### src/rtl/uart_pkg.sv
// uart_pkg: definitions shared by the UART line assembler and the command parser.
//   state_e    - line assembler FSM encoding
//   CR/LF/BS/UNDERSCORE - framing and payload characters
//   LINE_W     - width of an assembled line, terminator included
//   is_ctrl()  - true for bytes the assembler never stores as payload
package uart_pkg;

    typedef enum logic [2:0] {
        IDLE,
        COLLECT,
        GOT_CR,
        HOLD,
        DISCARD
    } state_e;

    localparam logic [7:0] CR         = 8'h0D;
    localparam logic [7:0] LF         = 8'h0A;
    localparam logic [7:0] BS         = 8'h08;
    localparam logic [7:0] UNDERSCORE = 8'h5F;

    localparam int unsigned LINE_W = 120;

    function automatic logic is_ctrl(input logic [7:0] b);
        return (b == CR) || (b == LF) || (b == BS);
    endfunction

endpackage

### src/rtl/uart_line_assembler_if.sv
// uart_line_assembler_if: byte stream in, assembled line out.
//   RX_BYTE/RX_VALID        - received byte and its one-cycle strobe
//   LINE_DATA/LINE_LEN      - assembled line (right-aligned, CR LF included) and payload count
//   LINE_VALID/LINE_READY   - line handshake towards the command parser
//   ERR/DROP                - one-cycle event pulses
// Modports: slave = assembler, master = byte source plus line consumer.
interface uart_line_assembler_if;
    import uart_pkg::*;

    logic [7:0]        RX_BYTE;
    logic              RX_VALID;
    logic [LINE_W-1:0] LINE_DATA;
    logic              LINE_VALID;
    logic              LINE_READY;
    logic [3:0]        LINE_LEN;
    logic              ERR;
    logic              DROP;

    modport slave (
        input  RX_BYTE, RX_VALID, LINE_READY,
        output LINE_DATA, LINE_VALID, LINE_LEN, ERR, DROP
    );

    modport master (
        output RX_BYTE, RX_VALID, LINE_READY,
        input  LINE_DATA, LINE_VALID, LINE_LEN, ERR, DROP
    );

endinterface

### src/rtl/uart_idle_timer.sv
// uart_idle_timer: counts enabled cycles since the last clear and saturates at TIMEOUT_CYC.
//   CLK/RST  - clock, asynchronous active-high reset
//   clear    - restart the count from zero (wins over enable)
//   enable   - count this cycle; when low the count is frozen
//   expired  - count has reached TIMEOUT_CYC
module uart_idle_timer #(
    parameter int unsigned TIMEOUT_CYC = 1_000_000
) (
    input  logic CLK,
    input  logic RST,
    input  logic clear,
    input  logic enable,
    output logic expired
);

    localparam int unsigned      CNT_W = $clog2(TIMEOUT_CYC + 1);
    localparam logic [CNT_W-1:0] LIMIT = CNT_W'(TIMEOUT_CYC);

    logic [CNT_W-1:0] r_cnt;

    always_ff @(posedge CLK or posedge RST) begin
        if (RST) begin
            r_cnt <= '0;
        end else if (clear) begin
            r_cnt <= '0;
        end else if (enable && !expired) begin
            r_cnt <= r_cnt + CNT_W'(1);
        end
    end

    assign expired = (r_cnt == LIMIT);

endmodule

### src/rtl/uart_line_assembler.sv
// uart_line_assembler: collects UART bytes into CR LF terminated lines.
//   CLK/RST - clock, asynchronous active-high reset
//   bus     - slave side of uart_line_assembler_if (byte input, line handshake, ERR/DROP)
// Payload bytes are shifted in at [7:0]; backspace removes the newest byte. Over-long lines are
// swallowed up to the LF and reported with ERR. A completed line is held until accepted, and
// any byte arriving meanwhile is thrown away with a DROP pulse.
module uart_line_assembler
    import uart_pkg::*;
#(
    parameter int unsigned MAX_PAYLOAD = 13,
    parameter int unsigned TIMEOUT_CYC = 1_000_000
) (
    input logic                  CLK,
    input logic                  RST,
    uart_line_assembler_if.slave bus
);

    localparam int unsigned BUF_W   = MAX_PAYLOAD * 8;
    localparam logic [3:0]  MAX_CNT = 4'(MAX_PAYLOAD);

    state_e            r_state;
    logic [BUF_W-1:0]  r_buf;
    logic [3:0]        r_count;
    logic [LINE_W-1:0] r_line_data;
    logic [3:0]        r_line_len;
    logic              r_line_valid;
    logic              r_err;
    logic              r_drop;

    logic w_expired;
    logic w_active;
    logic w_timeout;
    logic w_timer_clear;

    // A byte in the same cycle as expiry counts as activity, so the byte is processed instead.
    assign w_active      = (r_state == COLLECT) || (r_state == GOT_CR) || (r_state == DISCARD);
    assign w_timeout     = w_active && w_expired && !bus.RX_VALID;
    assign w_timer_clear = bus.RX_VALID || w_timeout;

    uart_idle_timer #(
        .TIMEOUT_CYC(TIMEOUT_CYC)
    ) u_idle_timer (
        .CLK     (CLK),
        .RST     (RST),
        .clear   (w_timer_clear),
        .enable  (w_active),
        .expired (w_expired)
    );

    always_ff @(posedge CLK or posedge RST) begin
        if (RST) begin
            r_state      <= IDLE;
            r_buf        <= '0;
            r_count      <= '0;
            r_line_data  <= '0;
            r_line_len   <= '0;
            r_line_valid <= 1'b0;
            r_err        <= 1'b0;
            r_drop       <= 1'b0;
        end else begin
            r_err  <= 1'b0;
            r_drop <= 1'b0;
            if (w_timeout) begin
                r_err   <= 1'b1;
                r_buf   <= '0;
                r_count <= '0;
                r_state <= IDLE;
            end else begin
                unique case (r_state)
                    IDLE, COLLECT: begin
                        if (bus.RX_VALID) begin
                            if (bus.RX_BYTE == CR) begin
                                r_state <= GOT_CR;
                            end else if (bus.RX_BYTE == BS) begin
                                if (r_state == COLLECT) begin
                                    r_buf   <= r_buf >> 8;
                                    r_count <= r_count - 4'd1;
                                    if (r_count == 4'd1) begin
                                        r_state <= IDLE;
                                    end
                                end
                            end else if (!is_ctrl(bus.RX_BYTE)) begin
                                if (r_count < MAX_CNT) begin
                                    r_buf   <= {r_buf[BUF_W-9:0], bus.RX_BYTE};
                                    r_count <= r_count + 4'd1;
                                    r_state <= COLLECT;
                                end else begin
                                    r_state <= DISCARD;
                                end
                            end
                            // A stray LF outside GOT_CR carries no meaning and is ignored.
                        end
                    end
                    GOT_CR: begin
                        if (bus.RX_VALID) begin
                            if (bus.RX_BYTE == LF) begin
                                r_line_data  <= LINE_W'({r_buf, CR, LF});
                                r_line_len   <= r_count;
                                r_line_valid <= 1'b1;
                                r_state      <= HOLD;
                            end else begin
                                r_err   <= 1'b1;
                                r_state <= IDLE;
                            end
                            // Line content now lives in r_line_data; the buffer restarts empty.
                            r_buf   <= '0;
                            r_count <= '0;
                        end
                    end
                    HOLD: begin
                        if (bus.RX_VALID) begin
                            r_drop <= 1'b1;
                        end
                        if (r_line_valid && bus.LINE_READY) begin
                            r_line_valid <= 1'b0;
                            r_state      <= IDLE;
                        end
                    end
                    DISCARD: begin
                        if (bus.RX_VALID && (bus.RX_BYTE == LF)) begin
                            r_err   <= 1'b1;
                            r_buf   <= '0;
                            r_count <= '0;
                            r_state <= IDLE;
                        end
                    end
                    default: r_state <= IDLE;
                endcase
            end
        end
    end

    assign bus.LINE_DATA  = r_line_data;
    assign bus.LINE_LEN   = r_line_len;
    assign bus.LINE_VALID = r_line_valid;
    assign bus.ERR        = r_err;
    assign bus.DROP       = r_drop;

endmodule

### src/flat_wrapper.sv
// flat-port wrapper written by rule: the top's interface ports become plain ports
module uart_line_assembler_flat import uart_pkg::*;
#(
    parameter int unsigned MAX_PAYLOAD = 13,
    parameter int unsigned TIMEOUT_CYC = 1_000_000
)
  (CLK, RST, bus_RX_BYTE, bus_RX_VALID, bus_LINE_READY, bus_LINE_DATA, bus_LINE_VALID, bus_LINE_LEN, bus_ERR, bus_DROP);
  uart_line_assembler_if bus_i ();
  input logic CLK;
  input logic RST;
  input wire logic [$bits(bus_i.RX_BYTE)-1:0] bus_RX_BYTE;
  input wire logic [$bits(bus_i.RX_VALID)-1:0] bus_RX_VALID;
  input wire logic [$bits(bus_i.LINE_READY)-1:0] bus_LINE_READY;
  output wire logic [$bits(bus_i.LINE_DATA)-1:0] bus_LINE_DATA;
  output wire logic [$bits(bus_i.LINE_VALID)-1:0] bus_LINE_VALID;
  output wire logic [$bits(bus_i.LINE_LEN)-1:0] bus_LINE_LEN;
  output wire logic [$bits(bus_i.ERR)-1:0] bus_ERR;
  output wire logic [$bits(bus_i.DROP)-1:0] bus_DROP;
  assign bus_i.RX_BYTE = bus_RX_BYTE;
  assign bus_i.RX_VALID = bus_RX_VALID;
  assign bus_i.LINE_READY = bus_LINE_READY;
  assign bus_LINE_DATA = bus_i.LINE_DATA;
  assign bus_LINE_VALID = bus_i.LINE_VALID;
  assign bus_LINE_LEN = bus_i.LINE_LEN;
  assign bus_ERR = bus_i.ERR;
  assign bus_DROP = bus_i.DROP;
  uart_line_assembler #(.MAX_PAYLOAD(MAX_PAYLOAD), .TIMEOUT_CYC(TIMEOUT_CYC)) u_core (.CLK(CLK), .RST(RST), .bus(bus_i));
endmodule
### config.mk
export PLATFORM = ihp-sg13g2
export DESIGN_NAME = uart_line_assembler_flat
export DESIGN_NICKNAME = d
export VERILOG_FILES = /design/src/rtl/uart_pkg.sv /design/src/rtl/uart_line_assembler_if.sv /design/src/rtl/uart_idle_timer.sv /design/src/rtl/uart_line_assembler.sv /design/src/flat_wrapper.sv
export SDC_FILE = /design/constraint.sdc
export NUM_CORES = 1
export LEC_CHECK = 0
export BUFFER_PORTS_ARGS = -buffer_cell sg13g2_buf_2
export CORE_ASPECT_RATIO = 0.9
export CORE_MARGIN = 20
export CORE_UTILIZATION = 25
export DETAILED_ROUTE_END_ITERATION = 10
export PLACE_DENSITY = 0.37
export SYNTH_ARGS = -nofsm -noshare
export SYNTH_HDL_FRONTEND = slang
export SYNTH_HIERARCHICAL = 1
export SYNTH_SLANG_ARGS = --single-unit
### constraint.sdc
create_clock -name CLK -period 10.6 [get_ports CLK]
set_input_delay 1.06 -clock CLK [delete_from_list [all_inputs] [get_ports CLK]]
set_output_delay 1.06 -clock CLK [all_outputs]
set_load 0.01 [all_outputs]
### ihp-sg13g2_excerpts/config.mk
# Some lines of ihp-sg13g2/config.mk
# The design's config.mk overrides what is set with ?=.
export DONT_USE_CELLS += \
sg13g2_lgcp_1 \
sg13g2_sighold \
sg13g2_slgcp_1 \
sg13g2_dfrbp_2
export IO_PLACER_V ?= Metal2
export IO_PLACER_H ?= Metal3
export CORE_MARGIN ?= 17.5
export PLACE_DENSITY ?= 0.65
export MIN_ROUTING_LAYER    ?= Metal2
export MAX_ROUTING_LAYER    ?= Metal5
### ihp-sg13g2_excerpts/tech.lef
# Some lines of ihp-sg13g2/lef/sg13g2_tech.lef
LAYER Metal2
  TYPE ROUTING ;
  DIRECTION VERTICAL ;
  PITCH 0.48 ;
  WIDTH 0.20 ;
END Metal2
LAYER Metal3
  TYPE ROUTING ;
  DIRECTION HORIZONTAL ;
  PITCH 0.42 ;
  WIDTH 0.20 ;
END Metal3
LAYER Metal4
  TYPE ROUTING ;
  DIRECTION VERTICAL ;
  PITCH 0.48 ;
  WIDTH 0.20 ;
END Metal4
LAYER Metal5
  TYPE ROUTING ;
  DIRECTION HORIZONTAL ;
  PITCH 0.42 ;
  WIDTH 0.20 ;
END Metal5
# Some lines of ihp-sg13g2/lef/sg13g2_stdcell.lef
SITE CoreSite
  CLASS CORE ;
  SIZE 0.48 BY 3.78 ;
END CoreSite
### ihp-sg13g2_excerpts/setRC.tcl
# Some lines of ihp-sg13g2/setRC.tcl
# kohm/um and pF/um, for estimates until the routed wires are extracted.
set_layer_rc -layer Metal2 -resistance 2.53519E-03 -capacitance 1.69121E-04
set_layer_rc -layer Metal3 -resistance 1.54329E-03 -capacitance 1.82832E-04
set_layer_rc -layer Metal4 -resistance 6.31424E-04 -capacitance 1.66454E-04
set_layer_rc -layer Metal5 -resistance 6.84051E-04 -capacitance 8.57431E-05
set_wire_rc -signal -resistance 2.07259E-03 -capacitance 1.73072E-04
set_wire_rc -clock -resistance 2.48603E-03 -capacitance 1.44812E-04
### ihp-sg13g2_excerpts/cells.lib
/* Parts of the Liberty data used for synthesis and timing (excerpt, values as in the source).
   Cells: for some kinds of gate, the type with the most total area after synthesis of the first
   run. It also covers part of the worst setup path after layout of the first run. Some of that
   path's arcs have their delay table, with only the index points near the path's slews and loads.
   Of an arc's conditions, only those that set its delay on the path are kept. The other tables are
   samples, cut to their first index points. Everything else is left out. */
/* ihp-sg13g2/lib/sg13g2_stdcell_typ_1p20V_25C.lib */
library (sg13g2_stdcell_typ_1p20V_25C) {
  delay_model : table_lookup;
  capacitive_load_unit (1,pf);
  leakage_power_unit : "1pW";
  time_unit : "1ns";
  voltage_unit : "1V";
  nom_temperature : 25;
  nom_voltage : 1.2;
  operating_conditions (sg13g2_stdcell_typ_1p20V_25C) {
    process : 1;
    temperature : 25;
    voltage : 1.2;
  }
  power_lut_template (POWER_7x7ds1) {
    variable_1 : input_transition_time;
    variable_2 : total_output_net_capacitance;
  }
  lu_table_template (TIMING_DELAY_7x7ds1) {
    variable_1 : input_net_transition;
    variable_2 : total_output_net_capacitance;
  }
  power_lut_template (passive_POWER_7x1ds1) {
    variable_1 : input_transition_time;
  }
  cell (sg13g2_a21oi_1) {
    area : 9.072;
    cell_leakage_power : 114.477;
    pin (Y) {
      direction : "output";
      function : "!((A1*A2)+B1)";
    }
    pin (A1) {
      direction : "input";
      capacitance : 0.00301392;
    }
    pin (A2) {
      direction : "input";
      capacitance : 0.00304949;
    }
    pin (B1) {
      direction : "input";
      capacitance : 0.00287829;
    }
  }
  cell (sg13g2_a221oi_1) {
    area : 14.5152;
    pin (Y) {
      direction : "output";
      function : "!((A1*A2)+(B1*B2)+C1)";
      timing () {
        related_pin : "A1";
        timing_sense : negative_unate;
        timing_type : combinational;
        when : "(A2 * B1 * !B2 * !C1)";
        cell_rise (TIMING_DELAY_7x7ds1) {
          index_1 ("0.0966, 0.174");
          index_2 ("0.001, 0.0234");
          values ( \
            "0.135137, 0.3378", \
            "0.154811, 0.360753" \
          );
        }
      }
    }
    pin (A1) {
      direction : "input";
      capacitance : 0.00296655;
    }
    pin (A2) {
      direction : "input";
      capacitance : 0.00300247;
    }
    pin (B1) {
      direction : "input";
      capacitance : 0.00292453;
    }
    pin (B2) {
      direction : "input";
      capacitance : 0.00302059;
    }
    pin (C1) {
      direction : "input";
      capacitance : 0.0028559;
    }
  }
  cell (sg13g2_and2_1) {
    area : 9.072;
    pin (X) {
      direction : "output";
      function : "(A*B)";
      timing () {
        related_pin : "A";
        timing_sense : positive_unate;
        timing_type : combinational;
        cell_rise (TIMING_DELAY_7x7ds1) {
          index_1 ("0.174, 0.3294");
          index_2 ("0.001, 0.0234");
          values ( \
            "0.119611, 0.190195", \
            "0.149466, 0.222967" \
          );
        }
      }
    }
    pin (A) {
      direction : "input";
      capacitance : 0.00254256;
    }
    pin (B) {
      direction : "input";
      capacitance : 0.00253612;
    }
  }
  cell (sg13g2_buf_1) {
    area : 7.2576;
    cell_leakage_power : 110.317;
    pin (X) {
      direction : "output";
      function : "A";
    }
    pin (A) {
      direction : "input";
      capacitance : 0.00226339;
    }
  }
  cell (sg13g2_buf_2) {
    area : 9.072;
    pin (X) {
      direction : "output";
      function : "A";
      timing () {
        related_pin : "A";
        timing_sense : positive_unate;
        timing_type : combinational;
        cell_fall (TIMING_DELAY_7x7ds1) {
          index_1 ("0.0186, 0.0966");
          index_2 ("0.001, 0.0468, 0.078");
          values ( \
            "0.0610477, 0.122568, 0.157706", \
            "0.0973287, 0.160149, 0.195372" \
          );
        }
      }
    }
    pin (A) {
      direction : "input";
      capacitance : 0.00261926;
    }
  }
  cell (sg13g2_dfrbpq_1) {
    area : 48.9888;
    cell_leakage_power : 510.516;
    pin (Q) {
      direction : "output";
      function : "IQ";
    }
    pin (CLK) {
      direction : "input";
      capacitance : 0.00276968;
      internal_power () {
        rise_power (passive_POWER_7x1ds1) {
          index_1 ("0.0186, 0.0966");
          values ( \
            "0.0110468, 0.0106605" \
          );
        }
      }
    }
    pin (D) {
      direction : "input";
      capacitance : 0.00141962;
    }
    pin (RESET_B) {
      direction : "input";
      capacitance : 0.00508666;
    }
    ff (IQ,IQN) {
      clear : "RESET_B'";
      clocked_on : "CLK";
      next_state : "D";
    }
  }
  cell (sg13g2_mux2_1) {
    area : 18.144;
    cell_leakage_power : 246.339;
    pin (X) {
      direction : "output";
      function : "(!S*A0)+(S*A1)";
      timing () {
        related_pin : "S";
        timing_sense : negative_unate;
        timing_type : combinational;
        when : "(A0 * !A1)";
        cell_fall (TIMING_DELAY_7x7ds1) {
          index_1 ("0.174, 0.3294");
          index_2 ("0.001, 0.0234");
          values ( \
            "0.193266, 0.259153", \
            "0.223782, 0.289763" \
          );
        }
      }
      internal_power () {
        related_pin : "S";
        rise_power (POWER_7x7ds1) {
          index_1 ("0.0186, 0.0966");
          index_2 ("0.001, 0.0234");
          values ( \
            "0.00907677, 0.00945737", \
            "0.00898543, 0.00934673" \
          );
        }
      }
    }
    pin (A0) {
      direction : "input";
      capacitance : 0.00278055;
    }
    pin (A1) {
      direction : "input";
      capacitance : 0.00288461;
    }
    pin (S) {
      direction : "input";
      capacitance : 0.00505031;
    }
  }
  cell (sg13g2_nand2_1) {
    area : 7.2576;
    cell_leakage_power : 81.2456;
    pin (Y) {
      direction : "output";
      function : "!(A*B)";
    }
    pin (A) {
      direction : "input";
      capacitance : 0.00288593;
    }
    pin (B) {
      direction : "input";
      capacitance : 0.00297812;
    }
  }
}
# Use of the excerpt's cells after synthesis of the first run
# cell_type n area_um2
set synth_cells_by_type {}
lappend synth_cells_by_type {dfrbpq_1 243 11904.3}
lappend synth_cells_by_type {mux2_1 200 3628.8}
lappend synth_cells_by_type {nand2_1 207 1502.3}
lappend synth_cells_by_type {a21oi_1 99 898.1}
lappend synth_cells_by_type {buf_1 55 399.2}
lappend synth_cells_by_type {and2_1 9 81.6}
lappend synth_cells_by_type {a221oi_1 4 58.1}
lappend synth_cells_by_type {buf_2 5 45.4}
lappend synth_cells_by_type {{other types (23)} 199 2275.3}
lappend synth_cells_by_type {total 1021 20793.0}

# Worst setup path after layout of the first run, arc by arc
# Loads are pin plus wire capacitance. Wire resistance can move a delay away from a plain table lookup.
dict set report layout_path_start {
  path_kind {input-to-reg}
  input_arrival_ns 1.0600
}
# cell_type pins edges input_wire_delay_ns input_slew_ns fanout load_cap_pF arc_delay_ns
set layout_path_arcs {}
lappend layout_path_arcs {buf_2 A->X fall->fall 0.0000 0.0001 3 0.0183 0.0754}
lappend layout_path_arcs {nor4_2 A->Y fall->rise 0.0003 0.0393 5 0.0259 0.2674}
lappend layout_path_arcs {nand4_1 B->Y rise->fall 0.0006 0.2665 2 0.0087 0.2044}
lappend layout_path_arcs {a221oi_1 A1->Y fall->rise 0.0001 0.1527 4 0.0171 0.2969}
lappend layout_path_arcs {and2_1 A->X rise->rise 0.0003 0.2705 4 0.0233 0.2100}
lappend layout_path_arcs {buf_1 A->X rise->rise 0.0003 0.1050 6 0.0317 0.1744}
lappend layout_path_arcs {buf_1 A->X rise->rise 0.0005 0.1351 7 0.0416 0.2105}
lappend layout_path_arcs {buf_1 A->X rise->rise 0.0007 0.1749 5 0.0349 0.2026}
lappend layout_path_arcs {buf_1 A->X rise->rise 0.0009 0.1484 8 0.0479 0.2315}
lappend layout_path_arcs {buf_1 A->X rise->rise 0.0008 0.1998 8 0.0542 0.2614}
lappend layout_path_arcs {buf_1 A->X rise->rise 0.0011 0.2255 7 0.0533 0.2639}
lappend layout_path_arcs {mux2_1 S->X rise->fall 0.0009 0.2219 1 0.0035 0.2099}
dict set report layout_path_end {
  arrival_ns 3.6749
  required_time_ns 10.7354
  path_slack_ns 7.0605
}

==> metrics.txt, run 1 <==
Syn Area/Cell=20.4 µm²; Synth Flop Type=dfrbpq_1; slew of the pin with the lowest slew margin=0.432 ns; core area=81,400 µm²; Mapped Cells=1,021; ANT cells=0; largest family of logic cells by synthesized area=multiplexers; htree depth=3; Routed Antenna Nets=0; Clock Path Buffers=3; Die Span X=344 µm; RD Place Congestion=0.494; Area growth syn-to-layout=14.9%; Post-CTS Setup Inserts=0; count leader, synth=dfrbpq_1; post-synthesis mux area share=0.175; crit path kind=primary input to register; status=completed; min-delay src=u_core/r_buf[100]; starting density of the core=0.255; # hold bufs at CTS=0; Critical Path RT=10.74 ns; crit path time final=3.54 ns; worst path arrival time=3.67 ns; largest net degree at the start of global routing=9; max-fanout violation count=0; busiest grt layer=Metal2; Die Ht=314 µm; post-route cell area=23,900 µm²; Setup Viol. Count Final=0; Global Route Usage Sum=0.0549; GRT overflow=0; xor/xnor share of the synthesized area=0.0147; compound-gate portion of the synthesized area=0.0616; crit path capture type=register; Root Buffer=buf_16; Die ar.=108,000 µm²; DR pass1 iterations=4; top-area cell type share of the netlist area=0.573; first-pass GRT wire length=67,900 µm; fin. max-slew vios=0; DRC=0; share of layout cells above drive strength 1=0.140; Clk Latency, worst-skew pair=0.26 ns; Tap Cells=0; number of core rows=71; io pins=139; top cells by count, synth=dfrbpq_1 (243), nand2_1 (207), mux2_1 (200); CTS clk-pin slew, worst paths=0.02 ns; total power=0.00309 W; Rel. slew slack=0.828; RSZ-0062 raised after global routing=no; Metal3 usage=0.0989; hold slack=0.300 ns; HP Class=register to register; initial antenna violation count=0; Final Skew=0.00648 ns; GR Util Metal4=0.000118; fin crit share=0.334; Nets=1,256; total length of routed wires=45,800 µm; Sink Count=243; Pwr per Cell Area=130 nW/µm²; largest area contributor in the netlist=dfrbpq_1; FILL cells=5,403; placed cell area=22,000 µm²; Static Leakage=3720 nW; CTS tree=done; final hold violation count=0; startpoint types=primary input; max cap viols=0; crit path from=bus_RX_BYTE[7]; Via density=6.27; post-synth cell types=31; TNS Setup=0 ns; r2r startpoint=u_core/u_idle_timer/r_cnt[0]; Yosys warnings=5; f_max=0.283 GHz; PostCTS Resize Cnt=0; via count=7,801; Final HPWL DP=35,400 µm; Mapped Area=20,800 µm²; vias in the first global route=8,838; I/O Buffers=127; CTS buffer count=40; GR Metal2 Demand/Resource=0.122; filler-free cell count of the finished design=1,244; dpl cells=1,202; post-synthesis simple-gate area fraction=0.126; maximum VDD drop=1.21 mV; Yosys reg bits=243; crit path max fanout=8; register area share after synthesis=0.573; Avg WL per Cell=36.8 µm; drt initial violations=263; Synth area leaders=dfrbpq_1 (57%), mux2_1 (17%), nand2_1 (7.2%)
==> final timing paths <==
kind / cells past startpoint / slack [ns] / to
max in group asynchronous: 9 / 7.81 / u_core/bus.LINE_DATA[64]
hold / removal: 2 / 0.30 / u_core/r_buf[100]
setup reg to reg: 14 / 7.31 / u_core/r_buf[89]
min in group asynchronous: 2 / 1.13 / u_core/u_idle_timer/r_cnt[14]
hold reg to reg: 2 / 0.30 / u_core/r_buf[100]
setup / recovery: 12 / 7.06 / u_core/r_buf[89]
==> flip-flops by register name (all words and copies together), names as in the netlist <==
name / count
u_core/bus.LINE_DATA: 105
u_core/r_buf: 104
u_core/u_idle_timer/r_cnt: 20
u_core/bus.LINE_LEN: 4
u_core/r_count: 4
u_core/r_state: 3
u_core/bus.DROP: 1
u_core/bus.ERR: 1
u_core/bus.LINE_VALID: 1
==> where the power goes <==
part	switching, W	internal, W	total [W]
Clock	0.000288	0.000577	0.000868
Sequential	0.000158	0.00153	0.00169
Combinational	0.000240	0.000299	0.000539
Total	0.000686	0.00241	0.00309
==> cells in the final DEF, fill, tap and decap left out, types with 5 or more instances in the layout <==
| cell type | n |
|---|---|
| a21o_1 | 12 |
| o21ai_1 | 19 |
| a21oi_1 | 99 |
| buf_1 | 130 |
| inv_1 | 11 |
| nor3_1 | 15 |
| and4_1 | 6 |
| or2_1 | 5 |
| nor2_1 | 34 |
| tielo | 11 |
| mux2_1 | 200 |
| nand3_1 | 14 |
| buf_16 | 42 |
| buf_2 | 127 |
| xnor2_1 | 11 |
| dfrbpq_1 | 243 |
| nand2b_1 | 8 |
| nor4_1 | 6 |
| nand2_1 | 207 |
| xor2_1 | 10 |
| nand4_1 | 9 |
| and2_1 | 9 |
==> critical path: stages <==
cell and delay (ns):
buf_2 0.08, nor4_2 0.27, nand4_1 0.20, a221oi_1 0.30, and2_1 0.21, buf_1 0.17
buf_1 0.21, buf_1 0.20, buf_1 0.23, buf_1 0.26, buf_1 0.26, mux2_1 0.21
==> metal layers <==
layer / wire length, µm / vias to the layer above
Metal4: 247 / 2
Metal1: - / 4121
Metal5: 3 / -
Metal2: 22900 / 3618
Metal3: 22600 / 60
==> metrics by stage <==
step,setup WS [ns],utilization
after floorplan,5.56,-
after global placement,6.84,0.270
after detailed placement,6.78,0.270
after CTS,7.07,0.293
after global routing,6.85,0.293
final,7.06,0.293
==> kinds of logic after synthesis <==
kind of cell | after synthesis
AND/OR/NAND/NOR | 325
flip-flops | 243
multiplexers | 200
AO/OA/AOI/OAI | 134
buffers and inverters | 97
XOR/XNOR | 21
other | 1
==> layout make-up <==
class | count | area, µm² | area share
tie cells | 11 | 79.8 | 0.00334
inverters | 11 | 59.9 | 0.00251
multi-input cells | 680 | 7840 | 0.328
repair buffers | 257 | 2100 | 0.0877
flip-flops and latches | 243 | 11900 | 0.498
clock buffers | 42 | 1910 | 0.0798
(Power assumes the default switching activity.)
==> run 2: changes to the inputs <==
--- a/config.mk
+++ b/config.mk
@@ -10,7 +10,7 @@
 export CORE_MARGIN = 20
 export CORE_UTILIZATION = 25
 export DETAILED_ROUTE_END_ITERATION = 10
-export PLACE_DENSITY = 0.37
+export PLACE_DENSITY = 0.38
 export SYNTH_ARGS = -nofsm -noshare
 export SYNTH_HDL_FRONTEND = slang
 export SYNTH_HIERARCHICAL = 1
==> constraint.sdc (replaced) <==
create_clock -name CLK -period 3.1 [get_ports CLK]
set_input_delay 0.31 -clock CLK [delete_from_list [all_inputs] [get_ports CLK]]
set_output_delay 0.31 -clock CLK [all_outputs]
set_load 0.01 [all_outputs]
==> metrics.txt, run 2 (synthesized netlist as in run 1, its figures left out) <==
Metal4 WL=121 µm (was 247 µm); Critical Path RT=3.24 ns (was 10.74 ns); drt initial violations=261 (was 263); Tap Cells=0 (unchanged); max-fanout violation count=0 (unchanged); Avg WL per Cell=36.8 µm (about the same); core area=81,400 µm² (unchanged); worst-path cell chain=nand3_1 > nor4_1 > and4_1 > nor2b_1 > nand2_1 > a221oi_1 > and2_1 > buf_8 > buf_1 > mux2_1 (was buf_2 > nor4_2 > nand4_1 > a221oi_1 > and2_1 > buf_1 > buf_1 > buf_1 > buf_1 > buf_1 > buf_1 > mux2_1); via count=7,803 (was 7,801); DRC=0 (unchanged); fin. max-slew vios=0 (unchanged); DR pass1 iterations=6 (was 4); Setup Viol. Count Final=0 (unchanged); # hold bufs at CTS=0 (unchanged); first-pass GRT wire length=68,200 µm (was 67,900 µm); f_max=0.421 GHz; share of layout cells above drive strength 1=0.146 (was 0.140); Die Ht=314 µm (unchanged); CTS buffer count=40 (unchanged); Metal3 WL=23,000 µm (was 22,600 µm); Die ar.=108,000 µm² (unchanged); Nets=1,263 (was 1,256); Final Skew=0.00628 ns (was 0.00648 ns); RD Place Congestion=0.490 (was 0.494); io pins=139 (unchanged); PostCTS Resize Cnt=0 (unchanged); slew of the pin with the lowest slew margin=0.408 ns (was 0.432 ns); total length of routed wires=46,000 µm (was 45,800 µm); Static Leakage=3720 nW (about the same); Pwr per Cell Area=444 nW/µm² (was 130 nW/µm²); crit path max fanout=8 (unchanged); status=completed (unchanged); final hold violation count=0 (unchanged); Final HPWL DP=35,200 µm (was 35,400 µm); Sink Count=243 (unchanged); vias in the first global route=8,770 (was 8,838); crit path capture type=register (unchanged); commonest non-fill, non-tap cells in the layout=dfrbpq_1 (243), nand2_1 (207), mux2_1 (200) (unchanged); startpoint types=register (was primary input); hold slack=0.192 ns (was 0.300 ns); number of core rows=71 (unchanged); max reg flops=105 (unchanged); Global Route Usage Sum=0.0555 (was 0.0549); commonest non-fill, non-tap cell in the layout=dfrbpq_1 (unchanged); fin crit share=0.766; Clock Path Buffers=3 (unchanged); r2r setup slk=0.73 ns (was 7.31 ns); Metal2 wire length=22,800 µm (was 22,900 µm); Area growth syn-to-layout=15.3% (was 14.9%); max cap viols=0 (unchanged); starting density of the core=0.255 (unchanged); CTS clk-pin slew, worst paths=0.03 ns (was 0.02 ns); crit path kind=register to register (was primary input to register); CTS tree=done (unchanged); Die Span X=344 µm (unchanged); CP delay by family, top=simple AND/OR/NAND/NOR gates (was buffers and inverters); Root Buffer=buf_16 (unchanged); maximum VDD drop=16.8 mV (was 1.21 mV); Rel. slew slack=0.837 (was 0.828); HP Class=primary input to register (was register to register); TNS Setup=0 ns (unchanged); RSZ-0062 raised after global routing=no (unchanged); ANT cells=0 (unchanged); worst path arrival time=2.51 ns (was 3.67 ns); Clk Latency, worst-skew pair=0.26 ns (about the same); crit path time final=2.37 ns; initial antenna violation count=0 (unchanged); Worst path slowest cell=and2_1 (was a221oi_1); CP max stage delay=0.28 ns (was 0.30 ns); largest net degree at the start of global routing=9 (unchanged); htree depth=3 (unchanged); Via density=6.24 (was 6.27); I/O Buffers=127 (unchanged); Routed Antenna Nets=0 (unchanged); Post-CTS Setup Inserts=0 (unchanged); Crit path buffers/inverters=2 (was 7); GRT overflow=0 (unchanged)
run 2: area by class of cell:
type / count / area (µm²)
multi-input combinational: 680 / 7840
sequential: 243 / 11900
timing repair buffer: 264 / 2180
inverter: 11 / 61.7
fill: 5384 / 57400
clock buffer: 42 / 1910
tie: 11 / 79.8
run 2: path summary, 6_finish.rpt:
path                                               start                  endpoint  cells past startpoint
setup / recovery           u_core/u_idle_timer/r_cnt[16]          u_core/r_buf[73]                     10
hold / removal                            bus_LINE_READY     u_core/bus.LINE_VALID                      2
setup reg to reg           u_core/u_idle_timer/r_cnt[16]          u_core/r_buf[73]                     10
hold reg to reg                        u_core/r_buf[102]         u_core/r_buf[102]                      2
max in group asynchronous                            RST  u_core/bus.LINE_DATA[81]                      6
min in group asynchronous                            RST    u_core/bus.LINE_LEN[3]                      2
run 2: through the flow:
| step | worst slack [ns] | util | cell area, µm² | std cells | power [W] |
|---|---|---|---|---|---|
| floorplan | 0.669 | - | 20900 | 1031 | 0.00732 |
| global placement | 0.644 | 0.271 | 22100 | 1209 | 0.00775 |
| detailed placement | 0.700 | 0.271 | 22100 | 1209 | 0.00775 |
| CTS | 0.662 | 0.294 | 24000 | 1251 | 0.0107 |
| global route | 0.504 | 0.294 | 24000 | 1251 | 0.0111 |
| finish | 0.726 | 0.294 | 24000 | 1251 | 0.0106 |
run 2: where the power goes:
| part | switching, W | total (W) | internal (W) |
|---|---|---|---|
| registers | 0.000547 | 0.00578 | 0.00523 |
| clock network | 0.000998 | 0.00297 | 0.00197 |
| logic | 0.000839 | 0.00189 | 0.00105 |
| total | 0.00238 | 0.0106 | 0.00825 |
run 2: layer usage:
metal | GRT usage | part of all wire | vias to the layer above
Metal2 | 0.124 | 0.50 | 3642
Metal5 | 0 | 0 | -
Metal4 | 0 | 0.0026 | 0
Metal3 | 0.100 | 0.50 | 30
Metal1 | - | - | 4131
==> run 3: changes to the inputs <==
--- a/config.mk
+++ b/config.mk
@@ -5,12 +5,13 @@
 export SDC_FILE = /design/constraint.sdc
 export NUM_CORES = 1
 export LEC_CHECK = 0
+export ABC_AREA = 1
 export BUFFER_PORTS_ARGS = -buffer_cell sg13g2_buf_2
 export CORE_ASPECT_RATIO = 0.9
 export CORE_MARGIN = 20
 export CORE_UTILIZATION = 25
 export DETAILED_ROUTE_END_ITERATION = 10
-export PLACE_DENSITY = 0.38
+export PLACE_DENSITY = 0.37
 export SYNTH_ARGS = -nofsm -noshare
 export SYNTH_HDL_FRONTEND = slang
 export SYNTH_HIERARCHICAL = 1
==> constraint.sdc (replaced) <==
create_clock -name CLK -period 2.2 [get_ports CLK]
set_input_delay 0.22 -clock CLK [delete_from_list [all_inputs] [get_ports CLK]]
set_output_delay 0.22 -clock CLK [all_outputs]
set_load 0.01 [all_outputs]
==> metrics.txt, run 3 <==
ANT cells=0 (unchanged); CP max stage delay=0.20 ns (was 0.28 ns); post-synthesis simple-gate area fraction=0.276 (was 0.126); worst-path cell chain=nor2_1 > nand2_1 > nor2_1 > inv_1 > nor4_2 > nand2_1 > nand2_1 > a21oi_1 > nand2b_2 > inv_4 > buf_4 > buf_2 > buf_1 > nand3_1 > nand2_1 (was nand3_1 > nor4_1 > and4_1 > nor2b_1 > nand2_1 > a221oi_1 > and2_1 > buf_8 > buf_1 > mux2_1); max cap viols=0 (unchanged); Tap Cells=0 (unchanged); Global Route Usage Sum=0.0626 (was 0.0555); max-fanout violation count=0 (unchanged); Metal3 usage=0.117 (was 0.100); Avg WL per Cell=30.4 µm (was 36.8 µm); via count=10,200 (was 7,803); startpoint types=register (unchanged); Yosys reg bits=243 (unchanged); RSZ-0062 raised after global routing=no (unchanged); Clk Latency, worst-skew pair=0.27 ns (was 0.26 ns); core area=86,200 µm² (was 81,400 µm²); Final Skew=0.00640 ns (was 0.00628 ns); Critical Path RT=2.35 ns (was 3.24 ns); Static Leakage=3890 nW (was 3720 nW); Mapped Cells=1,502 (was 1,021); commonest non-fill, non-tap cell in the layout=nand2_1 (was dfrbpq_1); DR pass1 iterations=4 (was 6); CTS buffer count=40 (unchanged); worst path arrival time=2.06 ns (was 2.51 ns); Rel. slew slack=0.879 (was 0.837); Via density=5.74 (was 6.24); Final HPWL DP=41,900 µm (was 35,200 µm); Worst path slowest cell=dfrbpq_1 (was and2_1); Synth area leaders=dfrbpq_1 (54%), nand2_1 (12%), nor2_1 (7.7%) (was dfrbpq_1 (57%), mux2_1 (17%), nand2_1 (7.2%)); slew of the pin with the lowest slew margin=0.304 ns (was 0.408 ns); Yosys warnings=5 (unchanged); status=completed (unchanged); f_max=0.522 GHz (was 0.421 GHz); vias in the first global route=11,100 (was 8,770); top cells by count, synth=nand2_1 (356), dfrbpq_1 (243), nor2_1 (234) (was dfrbpq_1 (243), nand2_1 (207), mux2_1 (200)); GR Util Metal4=0 (unchanged); crit path kind=register to register (unchanged); starting density of the core=0.255 (about the same); HP Class=primary input to register (unchanged); io pins=139 (unchanged); DRC=0 (unchanged); Mapped Area=22,000 µm² (was 20,800 µm²); drt initial violations=335 (was 261); TNS Setup=0 ns (unchanged); Pwr per Cell Area=552 nW/µm² (was 444 nW/µm²); Crit path buffers/inverters=5 (was 2); commonest non-fill, non-tap cells in the layout=nand2_1 (356), dfrbpq_1 (243), nor2_1 (234) (was dfrbpq_1 (243), nand2_1 (207), mux2_1 (200)); CP delay by family, top=simple AND/OR/NAND/NOR gates (unchanged); # hold bufs at CTS=0 (unchanged); GRT overflow=0 (unchanged); number of core rows=73 (was 71); largest family of logic cells by synthesized area=simple AND/OR/NAND/NOR gates (was multiplexers); fin. max-slew vios=0 (unchanged); Sink Count=243 (unchanged); Die ar.=113,000 µm² (was 108,000 µm²); busiest grt layer=Metal2 (unchanged); I/O Buffers=127 (unchanged); largest net degree at the start of global routing=9 (unchanged); htree depth=3 (unchanged); share of layout cells above drive strength 1=0.129 (was 0.146); Reg2Reg Depth=15 (was 10); register area share after synthesis=0.540 (was 0.573); initial antenna violation count=0 (unchanged); hold path depth=2 (unchanged); CTS tree=done (unchanged); Area growth syn-to-layout=16.5% (was 15.3%); top-area cell type share of the netlist area=0.540 (was 0.573); crit path time final=1.91 ns (was 2.37 ns); first-pass GRT wire length=81,300 µm (was 68,200 µm); Die Ht=322 µm (was 314 µm); hold slack=0.0976 ns (was 0.192 ns); Clock Path Buffers=3 (unchanged); count leader, synth=nand2_1 (was dfrbpq_1); r2r startpoint=u_core/u_idle_timer/r_cnt[0] (was u_core/u_idle_timer/r_cnt[16]); RD Place Congestion=0.506 (was 0.490); compound-gate portion of the synthesized area=0.0893 (was 0.0616); largest area contributor in the netlist=dfrbpq_1 (unchanged); total length of routed wires=53,800 µm (was 46,000 µm); max reg flops=105 (unchanged); crit path capture type=register (unchanged); Synth Flop Type=dfrbpq_1 (unchanged); xor/xnor share of the synthesized area=0.000659 (was 0.0147); min-delay src=bus_LINE_READY (unchanged); post-synthesis mux area share=0.00741 (was 0.175); Die Span X=353 µm (was 344 µm); r2r setup slk=0.29 ns (was 0.73 ns); Syn Area/Cell=14.7 µm² (was 20.4 µm²); fin crit share=0.870 (was 0.766); Root Buffer=buf_16 (unchanged); Nets=1,782 (was 1,263); CP dominant cell by count=nand2_1; Reg2Reg Capture Point=u_core/r_buf[42] (was u_core/r_buf[73]); Hold Crit Endpoint=u_core/bus.LINE_VALID (unchanged); CTS clk-pin slew, worst paths=0.03 ns (about the same); Routed Antenna Nets=0 (unchanged); Setup Viol. Count Final=0 (unchanged); post-synth cell types=31 (unchanged); final hold violation count=0 (unchanged); crit path max fanout=7 (was 8); GR Metal2 Demand/Resource=0.135 (was 0.124); maximum VDD drop=8.87 mV (was 16.8 mV); FILL cells=5,899 (was 5,384)
-- run 3: cell count changes after synthesis, moves of 16 or more --
cell,before,now
mux2_1,200,9
nand3_1,14,130
inv_1,11,141
o21ai_1,19,99
nand2_1,207,356
a21oi_1,99,115
buf_2,5,39
nor2_1,34,234
-- run 3: report_power, final --
group          internal, W  switching, W
combinational     0.000842       0.00159
clock              0.00278       0.00144
sequential         0.00705      0.000453
-- run 3: worst max path at each step --
stage	endpoint	startpoint	cells past startpoint	slack [ns]
6_report	u_core/r_buf[42]	u_core/u_idle_timer/r_cnt[0]	15	0.29
4_1_cts	u_core/r_buf[52]	u_core/u_idle_timer/r_cnt[0]	13	0.12
3_3_place_gp	u_core/r_buf[52]	u_core/u_idle_timer/r_cnt[0]	13	0.18
2_1_floorplan	u_core/r_buf[62]	u_core/u_idle_timer/r_cnt[0]	17	0.71
3_5_place_dp	u_core/r_buf[52]	u_core/u_idle_timer/r_cnt[0]	13	0.14
5_1_grt	u_core/r_buf[34]	u_core/u_idle_timer/r_cnt[0]	15	0.07
-- run 3: cell type report --
class	count	area (µm²)	area share
clock buffer	42	1910	0.0742
inverter	144	798	0.0311
multi-input combinational	1006	8230	0.321
sequential	243	11900	0.464
tie	11	79.8	0.00311
timing repair buffer	324	2750	0.107
-- run 3: cell families after synthesis --
| group | count (synthesis) |
|---|---|
| other | 1 |
| buffers and inverters | 252 |
| multiplexers | 9 |
| AND/OR/NAND/NOR | 780 |
| flip-flops | 243 |
| AO/OA/AOI/OAI | 216 |
| XOR/XNOR | 1 |
-- run 3: metrics by stage --
stage	power [W]	worst slack [ns]	cell area, µm²	util	cells
2_1_floorplan	0.00920	0.715	22100	-	1512
3_3_place_gp	0.0101	0.183	23700	0.275	1727
3_5_place_dp	0.0100	0.143	23700	0.275	1727
4_1_cts	0.0143	0.119	25600	0.297	1769
5_1_grt	0.0149	0.0743	25700	0.298	1770
6_report	0.0142	0.286	25700	0.298	1770
-- run 3: what timing repair did --
| action | 4_1_cts | 5_1_grt |
|---|---|---|
| gates resized for setup | 0 | 1 |
| setup endpoints to repair | 0 | 86 |
| setup buffers | 0 | 1 |
-- run 3: metal layers --
layer / wire, µm / up-vias
Metal5: 0 / -
Metal4: 497 / 0
Metal3: 27700 / 45
Metal2: 25600 / 4642
Metal1: - / 5480
